File: config.mk
export PLATFORM = ihp-sg13g2
export DESIGN_NAME = mem_access_unit
export DESIGN_NICKNAME = d
export VERILOG_FILES = /design/src/rtl/mem_access_pkg.sv /design/src/rtl/mem_req_fifo.sv /design/src/rtl/mem_access_unit.sv
export SDC_FILE = /design/constraint.sdc
export NUM_CORES = 1
export LEC_CHECK = 0
export BUFFER_PORTS_ARGS = -buffer_cell sg13g2_buf_2
export CAP_MARGIN = 10
export CORE_AREA = 22 22 198 201
export DETAILED_ROUTE_END_ITERATION = 12
export DIE_AREA = 0 0 220 223
export PLACE_DENSITY = 0.77
export REMOVE_ABC_BUFFERS = 1
export SLEW_MARGIN = 20
export SYNTH_ARGS = -nofsm -noshare
export SYNTH_HDL_FRONTEND = slang
export SYNTH_HIERARCHICAL = 1
export SYNTH_SLANG_ARGS = --single-unit
export TNS_END_PERCENT = 50
File: constraint.sdc
create_clock -name clk -period 3.9 [get_ports clk]
set_clock_uncertainty 0.1 [all_clocks]
set_input_delay 0.78 -clock clk [delete_from_list [all_inputs] [get_ports clk]]
set_output_delay 0.78 -clock clk [all_outputs]
set_load 0.02 [all_outputs]
File: src/rtl/mem_access_pkg.sv
// Shared types and widths for the load/store sequencer in front of the 256x16 data RAM.
package mem_access_pkg;

    localparam int unsigned MAU_ADDR_W    = 16;
    localparam int unsigned MAU_DATA_W    = 16;
    localparam int unsigned MAU_RD_W      = 4;
    localparam int unsigned MAU_MEM_WORDS = 256;
    localparam int unsigned RAM_IDX_W     = $clog2(MAU_MEM_WORDS);
    localparam int unsigned RAM_PORT_W    = 17;

    typedef enum logic [1:0] {
        StIdle,
        StExec,
        StResp
    } mau_state_e;

    typedef struct packed {
        logic                  we;
        logic [MAU_ADDR_W-1:0] addr;
        logic [MAU_DATA_W-1:0] wdata;
        logic [MAU_RD_W-1:0]   rd;
    } mem_req_t;

endpackage

File: src/rtl/mem_req_fifo.sv
// Synchronous request FIFO of mem_req_t with full/empty flags; DEPTH must be a power of 2.
module mem_req_fifo
    import mem_access_pkg::*;
#(
    parameter int unsigned DEPTH = 4
) (
    input  logic     clk_i,
    input  logic     rst_ni,
    input  logic     push_i,
    input  mem_req_t push_data_i,
    input  logic     pop_i,
    output mem_req_t pop_data_o,
    output logic     full_o,
    output logic     empty_o
);

    localparam int unsigned PtrW = $clog2(DEPTH);

    // Extra MSB on each pointer distinguishes full from empty.
    logic [PtrW:0] wr_ptr_q, wr_ptr_d;
    logic [PtrW:0] rd_ptr_q, rd_ptr_d;
    mem_req_t      mem_q [DEPTH];
    mem_req_t      mem_d [DEPTH];
    logic          do_push;
    logic          do_pop;

    assign empty_o    = (wr_ptr_q == rd_ptr_q);
    assign full_o     = (wr_ptr_q[PtrW] != rd_ptr_q[PtrW]) &&
                        (wr_ptr_q[PtrW-1:0] == rd_ptr_q[PtrW-1:0]);
    assign do_push    = push_i && !full_o;
    assign do_pop     = pop_i && !empty_o;
    assign pop_data_o = mem_q[rd_ptr_q[PtrW-1:0]];

    always_comb begin
        wr_ptr_d = wr_ptr_q;
        rd_ptr_d = rd_ptr_q;
        mem_d    = mem_q;
        if (do_push) begin
            mem_d[wr_ptr_q[PtrW-1:0]] = push_data_i;
            wr_ptr_d = wr_ptr_q + {{PtrW{1'b0}}, 1'b1};
        end
        if (do_pop) begin
            rd_ptr_d = rd_ptr_q + {{PtrW{1'b0}}, 1'b1};
        end
    end

    always_ff @(posedge clk_i or negedge rst_ni) begin
        if (!rst_ni) begin
            wr_ptr_q <= '0;
            rd_ptr_q <= '0;
            for (int unsigned i = 0; i < DEPTH; i++) begin
                mem_q[i] <= '0;
            end
        end else begin
            wr_ptr_q <= wr_ptr_d;
            rd_ptr_q <= rd_ptr_d;
            mem_q    <= mem_d;
        end
    end

endmodule

File: src/rtl/mem_access_unit.sv
// In-order load/store sequencer driving the data RAM; one op in flight, results returned to writeback.
// Define ADDR_RANGE_CHECK_EN to suppress and flag accesses at or above MEM_WORDS.
module mem_access_unit
    import mem_access_pkg::*;
#(
    parameter int unsigned FIFO_DEPTH = 4,
    parameter int unsigned ADDR_W     = MAU_ADDR_W,
    parameter int unsigned MEM_WORDS  = MAU_MEM_WORDS,
    parameter int unsigned RD_W       = MAU_RD_W
) (
    input  logic                  clk,
    input  logic                  rst_n,
    input  logic                  req_valid,
    output logic                  req_ready,
    input  logic                  req_we,
    input  logic [ADDR_W-1:0]     req_addr,
    input  logic [15:0]           req_wdata,
    input  logic [RD_W-1:0]       req_rd,
    output logic [RAM_PORT_W-1:0] ram_addr,
    output logic [RAM_PORT_W-1:0] ram_wdata,
    output logic                  ram_we,
    input  logic [RAM_PORT_W-1:0] ram_rdata,
    output logic                  wb_valid,
    input  logic                  wb_ready,
    output logic [15:0]           wb_data,
    output logic [RD_W-1:0]       wb_rd,
    output logic                  wb_err,
    output logic                  err_sticky,
    output logic                  busy
);

    localparam int unsigned IdxW = $clog2(MEM_WORDS);

    mau_state_e          state_q, state_d;
    mem_req_t            op_q, op_d;
    logic                wb_valid_q, wb_valid_d;
    logic [15:0]         wb_data_q, wb_data_d;
    logic [MAU_RD_W-1:0] wb_rd_q, wb_rd_d;
    logic                wb_err_q, wb_err_d;
    logic                err_sticky_q, err_sticky_d;

    mem_req_t fifo_in;
    mem_req_t fifo_head;
    logic     fifo_full;
    logic     fifo_empty;
    logic     fifo_push;
    logic     fifo_pop;
    logic     op_oor;

    assign fifo_in.we    = req_we;
    assign fifo_in.addr  = MAU_ADDR_W'(req_addr);
    assign fifo_in.wdata = req_wdata;
    assign fifo_in.rd    = MAU_RD_W'(req_rd);

    assign req_ready = !fifo_full;
    assign fifo_push = req_valid && req_ready;
    assign fifo_pop  = (state_q == StIdle) && !fifo_empty;

    mem_req_fifo #(
        .DEPTH (FIFO_DEPTH)
    ) u_fifo (
        .clk_i       (clk),
        .rst_ni      (rst_n),
        .push_i      (fifo_push),
        .push_data_i (fifo_in),
        .pop_i       (fifo_pop),
        .pop_data_o  (fifo_head),
        .full_o      (fifo_full),
        .empty_o     (fifo_empty)
    );

`ifdef ADDR_RANGE_CHECK_EN
    localparam logic [MAU_ADDR_W:0] MemWordsExt = (MAU_ADDR_W + 1)'(MEM_WORDS);
    assign op_oor = ({1'b0, op_q.addr} >= MemWordsExt);
`else
    assign op_oor = 1'b0;
`endif

    always_comb begin
        state_d      = state_q;
        op_d         = op_q;
        wb_valid_d   = wb_valid_q;
        wb_data_d    = wb_data_q;
        wb_rd_d      = wb_rd_q;
        wb_err_d     = wb_err_q;
        err_sticky_d = err_sticky_q;
        unique case (state_q)
            StIdle: begin
                if (!fifo_empty) begin
                    op_d    = fifo_head;
                    state_d = StExec;
                end
            end
            StExec: begin
                err_sticky_d = err_sticky_q | op_oor;
                if (op_q.we) begin
                    state_d = StIdle;
                end else begin
                    wb_data_d  = op_oor ? 16'h0000 : ram_rdata[15:0];
                    wb_rd_d    = op_q.rd;
                    wb_err_d   = op_oor;
                    wb_valid_d = 1'b1;
                    state_d    = StResp;
                end
            end
            StResp: begin
                if (wb_ready) begin
                    wb_valid_d = 1'b0;
                    state_d    = StIdle;
                end
            end
            default: state_d = StIdle;
        endcase
    end

    always_ff @(posedge clk or negedge rst_n) begin
        if (!rst_n) begin
            state_q      <= StIdle;
            op_q         <= '0;
            wb_valid_q   <= 1'b0;
            wb_data_q    <= '0;
            wb_rd_q      <= '0;
            wb_err_q     <= 1'b0;
            err_sticky_q <= 1'b0;
        end else begin
            state_q      <= state_d;
            op_q         <= op_d;
            wb_valid_q   <= wb_valid_d;
            wb_data_q    <= wb_data_d;
            wb_rd_q      <= wb_rd_d;
            wb_err_q     <= wb_err_d;
            err_sticky_q <= err_sticky_d;
        end
    end

    // RAM pins come straight from the op register so they hold between ops.
    assign ram_addr   = RAM_PORT_W'(op_q.addr[IdxW-1:0]);
    assign ram_wdata  = {1'b0, op_q.wdata};
    assign ram_we     = (state_q == StExec) && op_q.we && !op_oor;
    assign wb_valid   = wb_valid_q;
    assign wb_data    = wb_data_q;
    assign wb_rd      = RD_W'(wb_rd_q);
    assign wb_err     = wb_err_q;
    assign err_sticky = err_sticky_q;
    assign busy       = !fifo_empty || (state_q != StIdle);

    logic unused_bits;
    assign unused_bits = ^{ram_rdata[RAM_PORT_W-1], op_q.addr[MAU_ADDR_W-1:IdxW]};

endmodule

==> results of run 1 <==
## metrics by stage
stage / instance area [um2] / util / power, mW
after global placement: 14500 / 0.464 / 6.24
after CTS: 16100 / 0.514 / 8.15
after floorplan: 13200 / - / 5.73
final: 16100 / 0.514 / 8.08
after detailed placement: 14500 / 0.464 / 6.32
after global routing: 16100 / 0.514 / 8.43
## sequential cells by signal, summed over array words and instances (netlist names)
| name | flops |
|---|---|
| op_q | 5 |
| wb_rd | 4 |
| ram_addr | 8 |
| u_fifo/wr_ptr_q | 3 |
| u_fifo/mem_q | 116 |
| wb_valid | 1 |
| wb_data | 16 |
| ram_wdata | 16 |
| u_fifo/rd_ptr_q | 3 |
| state_q | 2 |
## metal layers
metal   GRT usage  share of wire  vias up
Metal5          0        0.00052        -
Metal4          0         0.0044        2
Metal3      0.105           0.45       25
Metal2      0.158           0.54     1984
Metal1          -              -     2164
## power groups by stage
stage                     sequential (mW)  combinational [mW]  clock (mW)
final                                4.04                2.24        1.80
after global routing                 4.11                2.42        1.90
after CTS                            4.05                2.28        1.82
after detailed placement             4.07                2.26           0
after global placement               4.02                2.22           0
after floorplan                      4.16                1.57           0
## layout by cell type, fill, tap and decap left out, drive strengths merged, types with 6 or more instances in the layout
| cell type | n |
|---|---|
| tielo | 12 |
| mux2 | 165 |
| buf | 203 |
| mux4 | 29 |
| inv | 17 |
| nor2 | 6 |
| dfrbpq | 174 |
## worst min path at each step
stage                            start                 end  slack (ns)  cells past startpoint
floorplan           u_fifo/wr_ptr_q[2]  u_fifo/wr_ptr_q[2]        0.19                      1
global placement    u_fifo/rd_ptr_q[2]  u_fifo/rd_ptr_q[2]        0.20                      1
detailed placement  u_fifo/rd_ptr_q[2]  u_fifo/rd_ptr_q[2]        0.21                      1
CTS                            op_q[0]             op_q[0]        0.22                      1
global route              ram_wdata[8]        ram_wdata[8]        0.22                      1
finish              u_fifo/wr_ptr_q[2]  u_fifo/wr_ptr_q[2]        0.21                      1
## final cells by class
cell class / count / share of cell area
Sequential cell: 174 / 0.531
Multi-Input combinational cell: 235 / 0.284
Clock buffer: 49 / 0.0937
Timing Repair Buffer: 154 / 0.0805
Tie cell: 12 / 0.00542
Clock inverter: 14 / 0.00475
Inverter: 3 / 0.00102
==> impl_metrics.toml, run 1 <==
[global_routing]
first_global_vias = 4829
grt_pass1_wl_mm = 35.5
overflow = 0
grt_max_degree = 17
antenna_found_initial = 0
track_usage = 0.0641

[min_path]
hold_class = "reg2reg"

[clocking]
cts_tree = "built"
clock_sinks = 174
cts_root_buffer = "buf_8"
clkTransAtPathRegs_ns = 0.03
cts-buffers-inserted = 49
post_cts_hold_buffer_count = 0
clock_latency_ns = 0.37
cts_setup_buffers = 0
cts_max_path_buffers = 3
cts-resized-gates = 0
htreeDepth = 5

[cells_and_area]
regArea_um2 = 8520
area.growth.synth_to_final_pct = 14.3
multi_input_area_um2 = 4550
instances_no_fill = 641
nNetsFinal = 687
diodes = 0
drive_gt1_frac = 0.234
fillers = 1562

[power_and_ir_drop]
power.share.sequential = 0.500
powerDensity_nw_per_um2 = 503
p_leak_nw = 1090
p_int_mw = 6.29
p_switching_mw = 1.79
combinationalPowerShare = 0.277
swShare = 0.222
peakVddDrop_mv = 5.06
p_clk_frac = 0.223

[setup_path]
cp.arrival_ns = 2.37
path_cells = "xor2_1, nor3_2, nor2b_1, nand3b_1, a21oi_1, buf_1, buf_1, mux2_1"
reg2reg_slack_ns = 1.68
worst-path-max-fanout = 8
r2r_start = "u_fifo/rd_ptr_q[1]"
cpLargestDelayFamily = "buffers and inverters"
rr_endpoint = "u_fifo/mem_q[63]"
cp_num_buf_inv = 2
timing.critical_path.from = "u_fifo/rd_ptr_q[1]"
endpoint_kind = "register"
cp_common_cell = "buf_1"
cp_slowest_cell = "a21oi_1"
required_ns = 4.05
max_stage_delay_ns = 0.34
start_kind = "register"
rr_worst_depth = 8
crit_end = "u_fifo/mem_q[63]"
crit_type = "reg2reg"
cp.depth = 8

[timing]
max-slew-margin-rel = 0.822
fin_tns_setup_ns = 0
setup-violations-final = 0
drv_fanout = 1
tightestPinTransition_ns = 0.446
period_needed_ns = 2.22
hold-worst-slack_ns = 0.213
slew_violations = 0
setup_ws_ns = 1.68
finalHoldViolCount = 0
finalCritPeriodShare = 0.569
max_clock_freq_ghz = 0.451
rsz0062_at_grt = "no"

[routing]
route.detailed.drc = 0
dr.pass1.iters = 4
vias = 4175
drtIter0Drc = 165
wl_metal4_um = 103
viasPerCell = 6.51
ant_nets = 0
wl_per_cell_um = 36.2
wl_mm = 23.2
wl_metal2_mm = 12.6
metal3_length_mm = 10.5

[synth]
syn_area_per_cell_um2 = 29.1
yosys_warnings = 4
netlist_area_um2 = 14000
synthCells = 483

[floorplanning]
core_area_um2 = 31200
ios = 118
floorplan.die_area_um2 = 49100
start_util = 0.450
rows = 47
fp.dieW_um = 220
die_h_um = 223
taps = 0

[placed_design]
dp_slack_ns = 1.42
dp_hpwl_mm = 17.0
placed_cells = 578
io_buffers = 96
place.gp.congestion = 0.544

[outcome]
violations = "max-fanout violations"
status = "finished, violations left"

[run]
maxCapViolCount = 0
Note: power is estimated with default switching activity, not from simulation.
==> run 2: changes to the inputs <==
--- a/config.mk
+++ b/config.mk
@@ -5,12 +5,13 @@
 export SDC_FILE = /design/constraint.sdc
 export NUM_CORES = 1
 export LEC_CHECK = 0
+export ABC_AREA = 1
 export BUFFER_PORTS_ARGS = -buffer_cell sg13g2_buf_2
 export CAP_MARGIN = 10
-export CORE_AREA = 22 22 198 201
+export CORE_AREA = 22 22 212 215
 export DETAILED_ROUTE_END_ITERATION = 12
-export DIE_AREA = 0 0 220 223
-export PLACE_DENSITY = 0.77
+export DIE_AREA = 0 0 234 237
+export PLACE_DENSITY = 0.79
 export REMOVE_ABC_BUFFERS = 1
 export SLEW_MARGIN = 20
 export SYNTH_ARGS = -nofsm -noshare
==> constraint.sdc (replaced) <==
create_clock -name clk -period 1.91 [get_ports clk]
set_clock_uncertainty 0.1 [all_clocks]
set_input_delay 0.382 -clock clk [delete_from_list [all_inputs] [get_ports clk]]
set_output_delay 0.382 -clock clk [all_outputs]
set_load 0.02 [all_outputs]
==> run 2 against run 1 <==
The run still ends with max-fanout violations unresolved. Sequential power increased by 96%. Combinational power increased by 130%. Global-route usage increased by 1.5 points. Worst hold slack got worse by 0.14 ns. Fmax increased by 20%. Synthesized area increased by 17%. Non-clock buffer count increased by 100. Routed wire length increased by 44%. Count of clock-buffer cells in the layout unchanged. Critical endpoint is now u_fifo/mem_q[48]. Largest power group unchanged.
==> impl_metrics.toml, run 2 <==
[timing]
finalCritPeriodShare = 0.966
max_clock_freq_ghz = 0.542
period_needed_ns = 1.84
max-slew-margin-rel = 0.865
slew_violations = 0
drv_fanout = 1
setup-violations-final = 0
finalHoldViolCount = 0
tightestPinTransition_ns = 0.339
setup_ws_ns = 0.0655
fin_tns_setup_ns = 0
rsz0062_at_grt = "yes"

[power_and_ir_drop]
combinationalPowerShare = 0.306
p_int_mw = 11.6
peakVddDrop_mv = 24.6
swShare = 0.309
power.share.sequential = 0.473
p_switching_mw = 5.19
p_clk_frac = 0.221
p_leak_nw = 1210
powerDensity_nw_per_um2 = 917

[floorplanning]
taps = 0
fp.dieW_um = 234
rows = 50
core_area_um2 = 35800
floorplan.die_area_um2 = 55500
ios = 118
start_util = 0.458
die_h_um = 237

[global_routing]
antenna_found_initial = 0
overflow = 0
track_usage = 0.0795
grt_pass1_wl_mm = 51.5
grt_max_degree = 17
first_global_vias = 7464

[routing]
dr.pass1.iters = 5
wl_per_cell_um = 28.5
drtIter0Drc = 406
viasPerCell = 6.33
vias = 7441
route.detailed.drc = 0
wl_mm = 33.4
ant_nets = 0

[cells_and_area]
nNetsFinal = 1221
diodes = 0
area.growth.synth_to_final_pct = 11.5
layout_commonest_cell = "nand2_1"
stdcell_area_um2 = 18300
regMostFlops = "u_fifo/mem_q"
post-route-util = 0.510
drive_gt1_frac = 0.220
layout_common_cells = "nand2_1 (254), dfrbpq_1 (174), buf_1 (143)"
largest_reg_flops = 116

[run]
maxCapViolCount = 0

[setup_path]
endpoint_kind = "register"
crit_type = "reg2reg"
path_cells = "xnor2_1, nand3_1, inv_1, nor2b_1, nand3_1, buf_1, nand2_2, nand2_1"
cp_num_buf_inv = 2
cp_slowest_cell = "nand3_1"
start_kind = "register"
cpLargestDelayFamily = "simple AND/OR/NAND/NOR gates"
cp.arrival_ns = 1.99
worst-path-max-fanout = 7
cp_common_cell = "nand3_1"
required_ns = 2.05
max_stage_delay_ns = 0.38

[synth]
synthCells = 988
netlist_area_um2 = 16400
yosys_warnings = 4
syn_area_per_cell_um2 = 16.6

[clocking]
post_cts_hold_buffer_count = 0
cts_max_path_buffers = 3
clkTransAtPathRegs_ns = 0.03
cts_root_buffer = "buf_8"
htreeDepth = 5
clock_sinks = 174
cts-resized-gates = 0
cts_tree = "built"
cts-buffers-inserted = 49
clock_latency_ns = 0.37

[placed_design]
io_buffers = 96
dp_hpwl_mm = 24.9
dp_slack_ns = 0.120
dpl_cell_area_um2 = 16700
place.gp.congestion = 0.529

[min_path]
hold_class = "in2reg"

[outcome]
status = "finished, violations left"
violations = "max-fanout violations"
[run 2: cell type report]
class | instances | area, um2
Tie cell | 12 | 87.1
Clock buffer | 49 | 1500
Sequential cell | 174 | 8520
Fill cell | 2033 | 17500
Multi-Input combinational cell | 659 | 5940
Clock inverter | 14 | 76.2
Inverter | 13 | 72.6
Timing Repair Buffer | 254 | 2090
[run 2: final timing paths]
| check | depth (start not counted) | slack [ns] | startpoint | to |
|---|---|---|---|---|
| max in group asynchronous | 3 | 0.99 | rst_n | ram_wdata[6] |
| min in group asynchronous | 2 | 0.30 | rst_n | wb_data[9] |
| setup / recovery | 8 | 0.07 | u_fifo/wr_ptr_q[0] | u_fifo/mem_q[48] |
| setup reg to reg | 8 | 0.07 | u_fifo/wr_ptr_q[0] | u_fifo/mem_q[48] |
| hold reg to reg | 2 | 0.18 | ram_addr[7] | ram_addr[7] |
| hold / removal | 2 | 0.08 | wb_ready | state_q[1] |
[run 2: power groups by stage]
stage / Sequential, mW / Clock [mW] / Combinational [mW]
final: 7.93 / 3.70 / 5.14
after global routing: 8.04 / 3.89 / 5.73
after CTS: 7.93 / 3.71 / 5.14
after detailed placement: 7.96 / 0 / 5.08
after global placement: 7.90 / 0 / 4.94
after floorplan: 8.09 / 0 / 2.80
[run 2: timing repair]
item                                    CTS  global route
setup buffers                             0             2
hold endpoints to repair                  0             0
endpoints found under the setup margin    0            18
[run 2: per-layer routing]
layer	wire [um]	global-route usage	up-vias	part of all wire
Metal3	14900	0.127	268	0.45
Metal1	-	-	3787	-
Metal4	1410	0.00160	9	0.042
Metal5	68	0	-	0.0020
Metal2	17000	0.198	3377	0.51
[run 2: stage by stage]
step / hold slack, ns / std cells / total power, mW
4_1_cts: 0.0540 / 1173 / 16.8
6_report: 0.0765 / 1175 / 16.8
2_1_floorplan: 0.166 / 858 / 10.9
3_3_place_gp: 0.175 / 1110 / 12.8
3_5_place_dp: 0.177 / 1110 / 13.0
5_1_grt: 0.0460 / 1175 / 17.7
